<file path="config.mk">
export PLATFORM = asap7
export DESIGN_NAME = fetch_unit
export DESIGN_NICKNAME = d
export VERILOG_FILES = /design/src/rtl/fetch_pkg.sv /design/src/rtl/fetch_next_pc.sv /design/src/rtl/fetch_unit.sv
export SDC_FILE = /design/constraint.sdc
export NUM_CORES = 1
export LEC_CHECK = 0
export BUFFER_PORTS_ARGS = -buffer_cell BUFx2_ASAP7_75t_R
export CAP_MARGIN = 20
export CORE_MARGIN = 2
export CORE_UTILIZATION = 54
export CORNER = TC
export DETAILED_ROUTE_END_ITERATION = 8
export PLACE_DENSITY_LB_ADDON = 0.1
export SLEW_MARGIN = 10
export SYNTH_ARGS = -nofsm -noshare
export SYNTH_HDL_FRONTEND = slang
export SYNTH_SLANG_ARGS = --single-unit
export TNS_END_PERCENT = 50
</file>
<file path="constraint.sdc">
# times in ps, capacitances in fF
create_clock -name CLK -period 400 [get_ports CLK]
set_clock_uncertainty 10 [all_clocks]
set_input_delay 0 -clock CLK [delete_from_list [all_inputs] [get_ports CLK]]
set_output_delay 0 -clock CLK [all_outputs]
set_load 2 [all_outputs]
</file>
<file path="src/rtl/fetch_pkg.sv">
// Shared definitions for the instruction fetch stage: default widths,
// reset vector, timeout, and the fetch FSM state encoding.
package fetch_pkg;

    localparam int AW_DEF      = 16;
    localparam int DW_DEF      = 16;
    localparam int TIMEOUT_DEF = 15;
    localparam int CNT_W       = 8;
    localparam int PERF_W      = 16;

    localparam logic [15:0] RESET_VEC_DEF = 16'h0000;

    typedef enum logic [2:0] {
        ST_IDLE  = 3'd0,
        ST_REQ   = 3'd1,
        ST_HOLD  = 3'd2,
        ST_DRAIN = 3'd3,
        ST_FAULT = 3'd4
    } fetch_state_e;

endpackage

</file>
<file path="src/rtl/fetch_next_pc.sv">
// Next-PC selection for the PC register D input: reset vector, hold,
// sequential increment (wraps modulo 2^AW) or branch redirect.
module fetch_next_pc
    import fetch_pkg::*;
#(
    parameter int            AW        = AW_DEF,
    parameter logic [AW-1:0] RESET_VEC = AW'(RESET_VEC_DEF)
) (
    input  logic          rst,
    input  logic          fault,
    input  logic          br_valid,
    input  logic [AW-1:0] br_target,
    input  logic          advance,
    input  logic [AW-1:0] pc_q,
    output logic [AW-1:0] pc_d
);

    // Redirect beats advance beats hold; a faulted stage freezes the PC.
    always_comb begin
        pc_d = pc_q;
        if (rst) begin
            pc_d = RESET_VEC;
        end else if (fault) begin
            pc_d = pc_q;
        end else if (br_valid) begin
            pc_d = br_target;
        end else if (advance) begin
            pc_d = pc_q + AW'(1);
        end
    end

endmodule

</file>
<file path="src/rtl/fetch_unit.sv">
// Instruction fetch stage: fetches over a req/ack memory port, holds the
// word in IR for the decoder and drives the PC register's D input.
// Optional feature macro: FETCH_PERF_EN adds saturating PERF_FETCHED and
// PERF_STALL counters.
module fetch_unit
    import fetch_pkg::*;
#(
    parameter int            AW        = AW_DEF,
    parameter int            DW        = DW_DEF,
    parameter logic [AW-1:0] RESET_VEC = AW'(RESET_VEC_DEF),
    parameter int            TIMEOUT   = TIMEOUT_DEF
) (
    input  logic          CLK,
    input  logic          RST,
    input  logic [AW-1:0] PC_Q,
    output logic [AW-1:0] PC_D,
    output logic          MEM_REQ,
    output logic [AW-1:0] MEM_ADDR,
    input  logic          MEM_ACK,
    input  logic [DW-1:0] MEM_RDATA,
    output logic [DW-1:0] IR,
    output logic [AW-1:0] IR_PC,
    output logic          IR_VALID,
    input  logic          IR_READY,
    input  logic          BR_VALID,
    input  logic [AW-1:0] BR_TARGET,
    output logic          FAULT
`ifdef FETCH_PERF_EN
    ,
    output logic [PERF_W-1:0] PERF_FETCHED,
    output logic [PERF_W-1:0] PERF_STALL
`endif
);

    localparam logic [CNT_W-1:0] TO_LAST = CNT_W'(TIMEOUT - 1);

    fetch_state_e   state_q, state_d;
    logic [AW-1:0]  mem_addr_q, mem_addr_d;
    logic [DW-1:0]  ir_q, ir_d;
    logic [AW-1:0]  ir_pc_q, ir_pc_d;
    logic           ir_valid_q, ir_valid_d;
    logic           fault_q, fault_d;
    logic [CNT_W-1:0] wait_cnt_q, wait_cnt_d;
    logic           advance;
    logic           in_fault;

    assign advance  = (state_q == ST_HOLD) && IR_READY;
    assign in_fault = (state_q == ST_FAULT);

    fetch_next_pc #(
        .AW        (AW),
        .RESET_VEC (RESET_VEC)
    ) u_next_pc (
        .rst       (RST),
        .fault     (in_fault),
        .br_valid  (BR_VALID),
        .br_target (BR_TARGET),
        .advance   (advance),
        .pc_q      (PC_Q),
        .pc_d      (PC_D)
    );

    // Fetch FSM: request sequencing, IR capture, redirect and timeout handling.
    always_comb begin
        state_d    = state_q;
        mem_addr_d = mem_addr_q;
        ir_d       = ir_q;
        ir_pc_d    = ir_pc_q;
        ir_valid_d = ir_valid_q;
        fault_d    = fault_q;
        wait_cnt_d = wait_cnt_q;
        case (state_q)
            ST_IDLE: begin
                // PC_D here is PC_Q unless a redirect arrives, keeping PC and address aligned.
                mem_addr_d = PC_D;
                state_d    = ST_REQ;
            end
            ST_REQ: begin
                if (MEM_ACK) begin
                    wait_cnt_d = '0;
                    if (BR_VALID) begin
                        mem_addr_d = BR_TARGET;
                    end else begin
                        ir_d       = MEM_RDATA;
                        ir_pc_d    = mem_addr_q;
                        ir_valid_d = 1'b1;
                        state_d    = ST_HOLD;
                    end
                end else if (wait_cnt_q == TO_LAST) begin
                    fault_d = 1'b1;
                    state_d = ST_FAULT;
                end else begin
                    wait_cnt_d = wait_cnt_q + CNT_W'(1);
                    if (BR_VALID) begin
                        state_d = ST_DRAIN;
                    end
                end
            end
            ST_HOLD: begin
                if (BR_VALID) begin
                    ir_valid_d = 1'b0;
                    mem_addr_d = BR_TARGET;
                    state_d    = ST_REQ;
                end else if (IR_READY) begin
                    ir_valid_d = 1'b0;
                    mem_addr_d = PC_D;
                    state_d    = ST_REQ;
                end
            end
            ST_DRAIN: begin
                if (MEM_ACK) begin
                    // Stale data is dropped; refetch from where the PC now points,
                    // including a redirect that lands on the same cycle as the ack.
                    wait_cnt_d = '0;
                    mem_addr_d = PC_D;
                    state_d    = ST_REQ;
                end else if (wait_cnt_q == TO_LAST) begin
                    fault_d = 1'b1;
                    state_d = ST_FAULT;
                end else begin
                    wait_cnt_d = wait_cnt_q + CNT_W'(1);
                end
            end
            ST_FAULT: begin
                ir_valid_d = 1'b0;
            end
            default: begin
                state_d = ST_FAULT;
                fault_d = 1'b1;
            end
        endcase
    end

    // State and datapath registers.
    always_ff @(posedge CLK or posedge RST) begin
        if (RST) begin
            state_q    <= ST_IDLE;
            mem_addr_q <= RESET_VEC;
            ir_q       <= '0;
            ir_pc_q    <= '0;
            ir_valid_q <= 1'b0;
            fault_q    <= 1'b0;
            wait_cnt_q <= '0;
        end else begin
            state_q    <= state_d;
            mem_addr_q <= mem_addr_d;
            ir_q       <= ir_d;
            ir_pc_q    <= ir_pc_d;
            ir_valid_q <= ir_valid_d;
            fault_q    <= fault_d;
            wait_cnt_q <= wait_cnt_d;
        end
    end

    assign MEM_REQ  = (state_q == ST_REQ) || (state_q == ST_DRAIN);
    assign MEM_ADDR = mem_addr_q;
    assign IR       = ir_q;
    assign IR_PC    = ir_pc_q;
    assign IR_VALID = ir_valid_q;
    assign FAULT    = fault_q;

`ifdef FETCH_PERF_EN
    logic [PERF_W-1:0] fetched_q, fetched_d;
    logic [PERF_W-1:0] stall_q, stall_d;

    // Saturating counts of decoder handshakes and unacknowledged request cycles.
    always_comb begin
        fetched_d = fetched_q;
        stall_d   = stall_q;
        if (ir_valid_q && IR_READY && (fetched_q != '1)) begin
            fetched_d = fetched_q + PERF_W'(1);
        end
        if (MEM_REQ && !MEM_ACK && (stall_q != '1)) begin
            stall_d = stall_q + PERF_W'(1);
        end
    end

    // Performance counter registers.
    always_ff @(posedge CLK or posedge RST) begin
        if (RST) begin
            fetched_q <= '0;
            stall_q   <= '0;
        end else begin
            fetched_q <= fetched_d;
            stall_q   <= stall_d;
        end
    end

    assign PERF_FETCHED = fetched_q;
    assign PERF_STALL   = stall_q;
`endif

endmodule

</file>
Word-level counts from Yosys, hierarchy flattened
Cells that the tools add are included.
- add/sub/neg operators: 2
- equality and inequality tests: 16
- multiplexer cells: 29
- bitwise operators: 3
- reduce and logical (&&, ||, !) cells: 13
- operators by type and width (cell ; count):
    two-way mux 16 bit ; 9
    one-hot mux 16 bit (4 select lines) ; 1
    two-way mux 3 bit ; 8
    adder 16 x 1 -> 16 bit (second input constant) ; 1
    two-way mux 8 bit ; 2
    one-hot mux 3 bit (5 select lines) ; 1
    inequality test 2 bit (second input constant) ; 6
    AND reduction 5 bit ; 2
    inequality test 3 bit (second input constant) ; 3
    adder 8 x 1 -> 8 bit (second input constant) ; 1
    equality test 8 x 4 -> 1 bit (second input constant) ; 1
    equality test 3 x 2 -> 1 bit (second input constant) ; 2
    two-way mux 1 bit ; 6
    AND reduction 3 bit ; 2
    inequality test 4 bit (second input constant) ; 1
    AND reduction 4 bit ; 1
    nonzero test 4 bit ; 1
    equality test 3 x 1 -> 1 bit (second input constant) ; 1
    equality test 3 bit (second input constant) ; 1
    zero test 3 bit ; 1
    inverter 1 bit ; 3
    one-hot mux 1 bit (3 select lines) ; 1
    nonzero test 3 bit ; 1
    OR reduction 3 bit ; 1
    other kinds (6) ; 6
- flip-flop bits (word level): 61
- output and inout port bits: 67

Depth between registers and ports, before layout
Gate-level depths: netlist of the first run.
- depth after elaboration: 9
- gate-level depth with buffers: 8
- mapped depth without buffers: 6

Hierarchy
Synthesis of the first run repeated with hierarchy kept, for this count alone.
- cell total of the unflattened synthesis: 455
- area, all modules: 58.451 µm²
- modules (own cells, without submodules) (module ; instances ; cells each ; area each (µm²) ; sequential area each (µm²)):
    fetch_unit ; 1 ; 329 ; 46.073 ; 23.124
    fetch_next_pc ; 1 ; 126 ; 12.378 ; 0.000

Worst setup path before layout of the first run
OpenSTA, ideal clock, no wires.
- kind: input port to flip-flop
- from: input RST
- to: register mem_addr_q[12] (netlist: MEM_ADDR[12])
- arrival: 307.3 ps
- required time: 381.7 ps
- path slack: 74.4 ps
- stages: 6
- path through: BUFx2 INVx1 BUFx2 OA211x2 OA211x2 OA21x2
- cells in the longest elaborated chain, start to end: 4
- ends and longest elaborated chain (what ; line ; source):
    start: declaration ; fetch_unit.sv:14 ; input logic RST,
    two-way mux 16 bit (*) ; fetch_next_pc.sv:21 ; if (rst) begin
    two-way mux 16 bit ; fetch_unit.sv:104 ; end else if (IR_READY) begin
    two-way mux 16 bit ; fetch_unit.sv:100 ; if (BR_VALID) begin
    one-hot mux 16 bit (4 select lines) (*) ; fetch_unit.sv:72 ; case (state_q)
    end signal: assignment ; fetch_unit.sv:146 ; mem_addr_q <= mem_addr_d;
    end: declaration ; fetch_unit.sv:38 ; logic [AW-1:0] mem_addr_q, mem_addr_d;
Mark *: on every way between the ends. The rest lies on a longest branch, timed or not. The select of a mux whose other input is x is not followed.
A chain may end at the register's enable or synchronous reset.

Worst setup path in the final report of the first run
- from: register state_q[2]
- to: output PC_D[10]
- cells in the longest elaborated chain, start to end: 6
- ends and longest elaborated chain (what ; line ; source):
    start: declaration ; fetch_unit.sv:37 ; fetch_state_e state_q, state_d;
    start signal: assignment ; fetch_unit.sv:145 ; state_q <= state_d;
    equality test 3 x 2 -> 1 bit ; fetch_unit.sv:47 ; assign advance = (state_q == ST_HOLD) && IR_READY;
    logical AND 1 bit ; fetch_unit.sv:47 ;
    two-way mux 16 bit ; fetch_next_pc.sv:27 ; end else if (advance) begin
    two-way mux 16 bit ; fetch_next_pc.sv:25 ; end else if (br_valid) begin
    two-way mux 16 bit (*) ; fetch_next_pc.sv:23 ; end else if (fault) begin
    two-way mux 16 bit (*) ; fetch_next_pc.sv:21 ;
    end: declaration ; fetch_unit.sv:16 ; output logic [AW-1:0] PC_D,
Mark *: on every way between the ends. The rest lies on a longest branch, timed or not.

==> impl_metrics.py, run 1 <==
metrics = {
    "logic_synthesis": {
        "synth-xor-area-share": 0.01171,
        "synth_fa_ha_area_frac": 0,
        "syn_area_um2": 57.27,
        "syn_avg_cell_area_um2": 0.1323,
        "synth-seq-cells": 61,
        "yosys.cell_types.count": 37,
        "synthSimpleGateAreaFrac": 0.2228,
        "ys_seq_area_frac": 0.4038,
        "synthCells": 433,
        "synth_compound_area_frac": 0.2663,
        "ys_warn_count": 1,
        "synth_comb_area_leader": "compound AO/OA/AOI/OAI gates",
    },
    "detailed_routing": {
        "drc": 0,
        "viasPerCell": 6.578,
        "dr.pass1.iters": 4,
        "vias": 5414,
        "drtIter0Drc": 94,
        "postRouteWirelength_mm": 1.606,
        "wl_per_cell_um": 1.951,
        "drtAntennaViolNets": 0,
    },
    "finish": {
        "drive_gt1_frac": 0.5434,
        "area_delta_synth_final_pct": 41.65,
        "antennaDiodeCount": 0,
        "post-route-util": 0.7957,
        "nets": 797,
        "fill_cells": 514,
        "multi_input_area_um2": 28.69,
        "seq_area_um2": 23.12,
    },
    "die": {
        "ios": 120,
        "die_y_um": 14.30,
        "die_w_um": 14.30,
        "std_cell_rows": 37,
        "core_um2": 102.0,
        "start_util": 0.5617,
        "dieArea_um2": 204.4,
    },
    "clocking": {
        "cts_made_buffers": 9,
        "cts_tree": "done",
        "cts.sinks": 61,
        "path_clk_slew_ps": 31,
        "clk_path_buf_depth": 2,
        "htreeDepth": 3,
        "clockRootBuffer": "BUFx2",
        "clock_latency_ps": 64,
    },
    "status": {
        "status": "finished clean",
    },
    "setup_path": {
        "reg2reg_to": "MEM_ADDR[6]",
        "worst_setup_path_start_kind": "flip-flop",
        "required_ps": 390,
        "cp_max_fo": 14,
        "crit_slowest_cell": "DFFASRHQNx1",
        "arrival_ps": 371,
        "crit_path_end_kind": "primary output",
        "path_buf_inv": 3,
        "endpoint": "PC_D[10]",
        "worstSetupPathType": "flip-flop to primary output",
        "startpoint": "state_q[2]",
        "cp_top_family": "buffers and inverters",
        "rrSetupSlack_ps": 30,
        "r2r_start": "state_q[1]",
        "cpPeakStageDelay_ps": 78,
        "crit_chain": "BUFx3, OR3x2, BUFx6f, AND3x1, AO21x1, AOI211x1, NOR2x1, BUFx2",
        "path_depth": 8,
        "rr_worst_depth": 9,
    },
    "grt": {
        "first_global_vias": 4896,
        "grt-ovfl-total": 0,
        "grt_max_degree": 50,
        "track_usage": 0.09382,
        "grt_pass1_wl_mm": 2.529,
    },
    "sta": {
        "postLayoutSetupSlackWorst_ps": 18.52,
        "tns_ps": 0,
        "timing.fmax_mhz": 2621,
        "hold_viol_final": 0,
        "slew_viol_final": 0,
        "timing.final.crit_share": 0.9537,
        "min_period_ps": 381.5,
        "finalSetupViolCount": 0,
        "slew_headroom": 0.6029,
        "rsz0062_at_grt": "false",
        "max_slew.worst_pin.slew_ps": 127.1,
    },
    "power": {
        "p_per_area_nw_per_um2": 3646,
        "max-vdd-ir-drop_v": 0.002246,
        "power_uw": 295.8,
        "p_leak_nw": 71.94,
    },
    "place": {
        "post-place-ws_ps": 55.67,
        "portBuffers": 119,
        "routabilityCongestion": 0.5806,
        "hpwl_mm": 1.118,
    },
    "hold_path": {
        "worstHoldPathType": "primary input to flip-flop",
    },
    "job": {
        "cap_violations": 0,
    },
}
==> Yosys cell counts, drive strengths merged <==
cell,count,area (um^2)
AND2,11,1.079
AND3,25,2.420
AND4,5,0.5249
AND5,6,1.050
AO21,16,1.400
AO22,2,0.2624
AO221,5,0.7436
AO31,1,0.2333
AO32,5,0.5832
AOI21,10,1.166
AOI211,2,0.3499
AOI22,7,1.021
AOI221,1,0.2041
BUF,30,2.537
DFFASRHQN,61,23.12
INV,66,2.887
NAND2,37,3.237
NOR2,12,1.050
OA21,69,7.042
OA211,7,0.8165
OAI21,11,1.283
OAI22,1,0.1458
OR2,22,1.925
OR3,13,1.137
OR4,1,0.1021
OR5,2,0.2333
TIEHI,1,0.04374
XOR2,4,0.6707
==> sequential cells by signal (all words and copies together) (netlist names) <==
| name | flops |
|---|---|
| FAULT | 1 |
| wait_cnt_q | 8 |
| IR_PC | 16 |
| state_q | 3 |
| MEM_ADDR | 16 |
| IR_VALID | 1 |
| IR | 16 |
==> what timing repair did <==
action	4_1_cts	5_1_grt
setup buffers	6	0
pin swaps	1	0
gates resized for setup	0	2
hold buffers	133	1
setup endpoints to repair	1	1
hold endpoints to repair	52	1
==> worst min path at each step <==
stage,startpoint,to,slack [ps],cells after the start
5_1_grt,PC_Q[11],MEM_ADDR[11],1,5
6_report,PC_Q[1],MEM_ADDR[1],5,6
3_5_place_dp,BR_TARGET[10],MEM_ADDR[10],17,3
3_3_place_gp,BR_TARGET[2],MEM_ADDR[2],17,3
2_1_floorplan,BR_TARGET[10],MEM_ADDR[10],-4,2
4_1_cts,PC_Q[1],MEM_ADDR[1],2,6
==> through the flow <==
step	instances	hold slack [ps]	instance area (um^2)
after floorplan	493	-4.175	59.89
after global placement	667	17.30	69.34
after detailed placement	667	17.37	69.34
after CTS	822	2.268	81.02
after global routing	823	1.385	81.12
final	823	4.624	81.12
==> where the power goes <==
group | internal (mW) | total, mW | switching (mW)
clock | 0.0490 | 0.115 | 0.0659
sequential | 0.107 | 0.109 | 0.00270
combinational | 0.0361 | 0.0715 | 0.0353
total | 0.192 | 0.296 | 0.104
==> layer usage <==
metal / routed length [um] / up-vias / track usage
M1: - / 2016 / -
M2: 552 / 2891 / 0.2027
M3: 809 / 421 / 0.1915
M4: 170 / 86 / 0.03105
M5: 75 / 0 / 0.03079
M6: 0 / 0 / 0
M7: 0 / - / 0
==> layout make-up <==
type / count / share of cell area
clock buffer: 13 / 0.01456
timing repair buffer: 270 / 0.2486
tie: 61 / 0.03289
clock inverter: 3 / 0.002696
tap: 74 / 0.02660
inverter: 66 / 0.03595
sequential: 61 / 0.2850
multi-input combinational: 275 / 0.3537
==> logic make-up (layout without fill, tap and decap cells) <==
kind of cell / count (synthesis) / in the layout
compound gates: 137 / 137
simple gates: 134 / 134
other cells: 1 / 61
xor+xnor: 4 / 4
buf+inv: 96 / 352
flops: 61 / 61
==> cell usage in the layout, fill, tap and decap left out, drive strengths merged <==
| cell type | instances |
|---|---|
| AND2 | 11 |
| AND3 | 25 |
| AND4 | 5 |
| AND5 | 6 |
| AO21 | 16 |
| AO22 | 2 |
| AO221 | 5 |
| AO31 | 1 |
| AO32 | 5 |
| AOI21 | 10 |
| AOI211 | 2 |
| AOI22 | 7 |
| AOI221 | 1 |
| BUF | 283 |
| DFFASRHQN | 61 |
| INV | 69 |
| NAND2 | 37 |
| NOR2 | 12 |
| OA21 | 69 |
| OA211 | 7 |
| OAI21 | 11 |
| OAI22 | 1 |
| OR2 | 22 |
| OR3 | 13 |
| OR4 | 1 |
| OR5 | 2 |
| TIEHI | 61 |
| XOR2 | 4 |
==> worst reg2reg max path, delay by kind of cell (launching register included) <==
kind,cells,stage delay (ps)
compound gates,3,105
buf+inv,4,107
simple gates,2,62
flops,1,70
(Power assumes the default switching activity.)
==> inputs of run 2 (changes only) <==
--- a/config.mk
+++ b/config.mk
@@ -5,10 +5,11 @@
 export SDC_FILE = /design/constraint.sdc
 export NUM_CORES = 1
 export LEC_CHECK = 0
+export ABC_AREA = 1
 export BUFFER_PORTS_ARGS = -buffer_cell BUFx2_ASAP7_75t_R
 export CAP_MARGIN = 20
 export CORE_MARGIN = 2
-export CORE_UTILIZATION = 54
+export CORE_UTILIZATION = 55
 export CORNER = TC
 export DETAILED_ROUTE_END_ITERATION = 8
 export PLACE_DENSITY_LB_ADDON = 0.1
==> impl_metrics.py, run 2 <==
metrics = {
    "detailed_routing": {
        "viasPerCell": 6.078,
        "drc": 0,
        "vias": 5561,
        "drtAntennaViolNets": 0,
        "wl_per_cell_um": 1.789,
        "postRouteWirelength_mm": 1.637,
        "dr.pass1.iters": 4,
        "drtIter0Drc": 67,
    },
    "logic_synthesis": {
        "post-synth-top-area-fraction": 0.3781,
        "ys_seq_area_frac": 0.3781,
        "synth_ff_type": "DFFASRHQNx1",
        "yosysTopAreaCell": "DFFASRHQNx1",
        "yosysMostFrequentCell": "INVx1",
        "synth_async_sr_flop_share": 1.000,
        "post_synth_most_frequent_cells": "INVx1 (87), NOR2x1 (65), AO21x1 (62)",
        "ys_top_cells_by_area": "DFFASRHQNx1 (38%), NOR2x1 (9.3%), AO21x1 (8.9%)",
        "yosys.cell_types.count": 31,
        "ys_warn_count": 1,
        "syn_avg_cell_area_um2": 0.1248,
        "syn_area_um2": 61.16,
        "synthCells": 490,
        "synth-seq-cells": 61,
    },
    "finish": {
        "antennaDiodeCount": 0,
        "drive_gt1_frac": 0.4458,
        "nets": 887,
        "design_area_um2": 87.29,
        "post-route-util": 0.8121,
        "fill_cells": 493,
        "mostFrequentLayoutCells": "BUFx2 (288), INVx1 (85), NOR2x1 (65)",
        "area_delta_synth_final_pct": 42.72,
        "final_common_cell": "BUFx2",
    },
    "clocking": {
        "htreeDepth": 3,
        "cts.sinks": 61,
        "cts_made_buffers": 9,
        "clk_path_buf_depth": 2,
        "clockRootBuffer": "BUFx2",
        "path_clk_slew_ps": 34,
        "clock_latency_ps": 63,
        "cts_tree": "done",
    },
    "die": {
        "std_cell_rows": 38,
        "die_y_um": 14.55,
        "ios": 120,
        "core_um2": 107.5,
        "dieArea_um2": 211.6,
        "start_util": 0.5690,
        "die_w_um": 14.55,
    },
    "setup_path": {
        "reg2reg_to": "MEM_ADDR[11]",
        "cp_top_family": "buffers and inverters",
        "startpoint": "state_q[2]",
        "crit_path_end_kind": "primary output",
        "cpPeakStageDelay_ps": 75,
        "endpoint": "PC_D[4]",
        "path_depth": 9,
        "worstSetupPathType": "flip-flop to primary output",
        "crit_chain": "BUFx3, INVx1, AND3x1, INVx2, OAI21x1, AOI21x1, AOI21x1, AND2x2, BUFx2",
        "r2r_start": "state_q[0]",
        "required_ps": 390,
        "crit_top_cell": "AOI21x1",
        "arrival_ps": 370,
        "rrSetupSlack_ps": 27,
        "worst_setup_path_start_kind": "flip-flop",
        "rr_worst_depth": 11,
        "cp_max_fo": 19,
        "crit_slowest_cell": "DFFASRHQNx1",
        "path_buf_inv": 4,
    },
    "grt": {
        "globalRoutem4Util": 0.03477,
        "grtUsagem2": 0.2074,
        "track_usage": 0.09205,
        "grt-ovfl-total": 0,
        "grtUsagem3": 0.1820,
        "grt_max_degree": 66,
        "grt_pass1_wl_mm": 2.567,
        "first_global_vias": 5177,
        "grt.busiest_layer": "M2",
    },
    "place": {
        "place_area_um2": 73.24,
        "portBuffers": 119,
        "routabilityCongestion": 0.5552,
        "hpwl_mm": 1.125,
    },
    "sta": {
        "max_slew.worst_pin.slew_ps": 164.9,
        "timing.fmax_mhz": 2635,
        "timing.final.crit_share": 0.9489,
        "hold_viol_final": 0,
        "min_period_ps": 379.5,
        "slew_viol_final": 0,
        "hold-worst-slack_ps": 6.009,
        "slew_headroom": 0.4848,
        "rsz0062_at_grt": "false",
        "finalSetupViolCount": 0,
        "tns_ps": 0,
    },
    "power": {
        "p_per_area_nw_per_um2": 3727,
        "max-vdd-ir-drop_v": 0.002584,
        "p_leak_nw": 77.84,
    },
    "job": {
        "cap_violations": 0,
    },
    "status": {
        "status": "finished clean",
    },
    "hold_path": {
        "worstHoldPathType": "primary input to flip-flop",
    },
}
==> run 2: changes by cell type in the layout (fill, tap and decap cells not counted), moves of 10 or more <==
cell     previous run  this run
INVx1              64        85
BUFx2             264       288
OR2x2              22         0
AOI21x1            10        35
OR3x1              12         0
OA21x2             69        23
AND2x2              9        21
NOR2x1             12        65
NAND3x1             0        10
AO21x1             16        62
==> run 2: worst min-delay path by stage <==
stage,startpoint,end,depth (start not counted)
final,PC_Q[2],MEM_ADDR[2],6
after global routing,BR_TARGET[1],MEM_ADDR[1],6
after CTS,BR_TARGET[3],MEM_ADDR[3],6
after detailed placement,MEM_RDATA[13],IR[13],2
after global placement,MEM_RDATA[9],IR[9],2
after floorplan,BR_TARGET[11],MEM_ADDR[11],2
==> run 2: routing by layer <==
metal / up-vias / wire length, um
M4: 59 / 202
M3: 409 / 788
M2: 2917 / 592
M7: - / 0
M1: 2176 / -
M6: 0 / 0
M5: 0 / 54
==> run 2: logic make-up (layout without fill, tap and decap cells) <==
logic type / Yosys count / after routing / share of synthesized area
AOI/OAI and AO/OA: 147 / 147 / 0.2503
buffers and inverters: 111 / 400 / 0.09893
xor gates and xnor gates: 7 / 7 / 0.01836
and+or+nand+nor: 163 / 163 / 0.2536
other: 1 / 61 / 0.0007151
DFF: 61 / 61 / 0.3781
==> run 2: cell type report <==
type                       instances  area, um^2  share of cell area
clock buffer                      12       1.137             0.01303
inverter                          88       3.893             0.04460
multi-input combinational        317       31.94              0.3660
timing repair buffer             296       21.96              0.2515
tap                               76       2.216             0.02539
clock inverter                     4      0.3499            0.004009
tie                               61       2.668             0.03057
sequential                        61       23.12              0.2649
==> run 2: what timing repair did <==
action                                  in CTS  in global routing
resized for setup                            0                  1
endpoints found under the setup margin       9                  8
pin swaps                                    0                  2
setup buffers                                3                  8
endpoints found under the hold margin       54                  9
hold buffers                               150                  9
==> run 2: worst min-delay path, stage by stage <==
cell     delay (ps)
BUFx2            15
BUFx2            25
NAND2x1          17
AOI21x1          15
NAND2x1          15
AOI22x1          10
==> run 2: power by group <==
part           total, mW  switching (mW)  internal [mW]
logic             0.0705          0.0363         0.0342
clock network      0.120          0.0689         0.0509
registers          0.135               0          0.135
==> run 2: per-stage QoR <==
stage	cells	setup slack, ps	power [mW]
final	915	20.46	0.3253
after global routing	915	0.6853	0.3367
after CTS	898	4.586	0.3236
after floorplan	550	66.15	0.1725
after detailed placement	729	41.22	0.1891
after global placement	729	49.60	0.1888
==> inputs of run 3 (changes only) <==
--- a/config.mk
+++ b/config.mk
@@ -6,11 +6,13 @@
 export NUM_CORES = 1
 export LEC_CHECK = 0
 export ABC_AREA = 1
+export ABC_CLOCK_PERIOD_IN_PS = 400
 export BUFFER_PORTS_ARGS = -buffer_cell BUFx2_ASAP7_75t_R
 export CAP_MARGIN = 20
 export CORE_MARGIN = 2
-export CORE_UTILIZATION = 55
+export CORE_UTILIZATION = 40
 export CORNER = TC
+export CTS_CLUSTER_SIZE = 30
 export DETAILED_ROUTE_END_ITERATION = 8
 export PLACE_DENSITY_LB_ADDON = 0.1
 export SLEW_MARGIN = 10
==> impl_metrics.py, run 3 (synthesized netlist as in run 2, its figures left out) <==
metrics = {
    "finish": {
        "area_delta_synth_final_pct": 40.43,
        "fill_cells": 867,
        "final_common_cell": "BUFx2",
        "nets": 860,
        "antennaDiodeCount": 0,
        "drive_gt1_frac": 0.4273,
        "mostFrequentLayoutCells": "BUFx2 (254), INVx1 (85), NOR2x1 (65)",
    },
    "power": {
        "p_leak_nw": 76.45,
        "p_per_area_nw_per_um2": 3869,
        "max-vdd-ir-drop_v": 0.001606,
    },
    "setup_path": {
        "cp_max_fo": 19,
        "worstSetupPathType": "flip-flop to primary output",
        "startpoint": "state_q[2]",
        "r2r_start": "state_q[2]",
        "worst_setup_path_start_kind": "flip-flop",
        "crit_path_end_kind": "primary output",
        "arrival_ps": 366,
        "rr_worst_depth": 11,
        "required_ps": 390,
    },
    "clocking": {
        "cts.sinks": 61,
        "clk_path_buf_depth": 2,
        "clock_latency_ps": 63,
        "cts_tree": "done",
        "path_clk_slew_ps": 21,
        "cts_made_buffers": 9,
        "clockRootBuffer": "BUFx4",
        "htreeDepth": 3,
    },
    "job": {
        "cap_violations": 0,
    },
    "die": {
        "core_um2": 149.6,
        "start_util": 0.4089,
        "dieArea_um2": 267.8,
        "die_y_um": 16.37,
        "ios": 120,
        "die_w_um": 16.37,
        "std_cell_rows": 45,
    },
    "detailed_routing": {
        "drtIter0Drc": 123,
        "drc": 0,
        "wl_m2_um": 662,
        "dr.pass1.iters": 3,
        "wl_per_cell_um": 1.729,
        "wl_m4_um": 147,
        "vias": 5242,
        "m3_wirelength_um": 673,
        "drtAntennaViolNets": 0,
        "viasPerCell": 5.812,
        "postRouteWirelength_mm": 1.560,
    },
    "sta": {
        "timing.final.crit_share": 0.9397,
        "timing.fmax_mhz": 2660,
        "postLayoutSetupSlackWorst_ps": 24.11,
        "max_slew.worst_pin.slew_ps": 197.4,
        "slew_headroom": 0.3832,
        "rsz0062_at_grt": "false",
        "slew_viol_final": 0,
        "finalSetupViolCount": 0,
        "tns_ps": 0,
        "hold_viol_final": 0,
        "min_period_ps": 375.9,
    },
    "grt": {
        "grt_max_degree": 66,
        "track_usage": 0.07215,
        "grt-ovfl-total": 0,
        "first_global_vias": 4960,
        "grt_pass1_wl_mm": 2.500,
    },
    "place": {
        "hpwl_mm": 1.152,
        "post-place-ws_ps": 41.40,
        "routabilityCongestion": 0.5738,
        "portBuffers": 119,
    },
    "hold_path": {
        "hold_path_depth": 7,
        "hold_start": "PC_Q[15]",
        "worstHoldPathType": "primary input to flip-flop",
    },
    "status": {
        "status": "finished clean",
    },
}
[run 3: stage by stage]
step / cells / hold slack, ps / cell area, um^2 / power (mW) / utilization
4_1_cts: 896 / 3.017 / 85.29 / 0.3351 / 0.5702
5_1_grt: 902 / 3.421 / 85.89 / 0.3453 / 0.5742
2_1_floorplan: 550 / -2.116 / 63.79 / 0.1725 / -
6_report: 902 / 4.616 / 85.89 / 0.3323 / 0.5742
3_5_place_dp: 744 / 14.82 / 73.67 / 0.1895 / 0.4925
3_3_place_gp: 744 / 14.77 / 73.67 / 0.1894 / 0.4925
[run 3: report_power, final]
group          switching [mW]  internal, mW
Clock                  0.0650        0.0668
Sequential                  0         0.136
Combinational          0.0343        0.0303
Total                  0.0993         0.233
[run 3: path summary, 6_finish.rpt]
path                                       to  slack, ps
worst max-delay path                  PC_D[4]         24
worst min-delay path             MEM_ADDR[15]          5
worst max register to register   MEM_ADDR[11]         29
worst min register to register  wait_cnt_q[3]         48
max in group asynchronous               IR[6]        261
min in group asynchronous          state_q[1]         17
[run 3: area by class of cell]
| cell class | count | area, um^2 | area share |
|---|---|---|---|
| Clock inverter | 3 | 0.2187 | 0.002546 |
| Multi-Input combinational cell | 317 | 31.94 | 0.3719 |
| Clock buffer | 13 | 1.443 | 0.01681 |
| Timing Repair Buffer | 269 | 19.97 | 0.2326 |
| Tie cell | 61 | 2.668 | 0.03106 |
| Inverter | 88 | 3.893 | 0.04532 |
| Tap cell | 90 | 2.624 | 0.03056 |
| Sequential cell | 61 | 23.12 | 0.2692 |
[run 3: critical path: stages (launching register included)]
cell and delay, ps:
DFFASRHQNx1 72, BUFx3 31, INVx1 20, AND3x1 35
INVx2 34, OAI21x1 19, AOI21x1 18, AOI21x1 22
AND2x2 27, BUFx2 21
[run 3: per-layer routing]
metal	share of wire	GRT usage
M5	0.049	0.02480
M2	0.42	0.1723
M6	0	0
M7	0	0
M3	0.43	0.1297
M4	0.094	0.02770
[run 3: what timing repair did]
action | 4_1_cts | 5_1_grt
hold endpoints to repair | 45 | 0
gates cloned | 0 | 0
setup buffers | 3 | 6
endpoints found under the setup margin | 5 | 11
resized for setup | 0 | 1
pin swaps | 0 | 2
hold buffers | 133 | 0
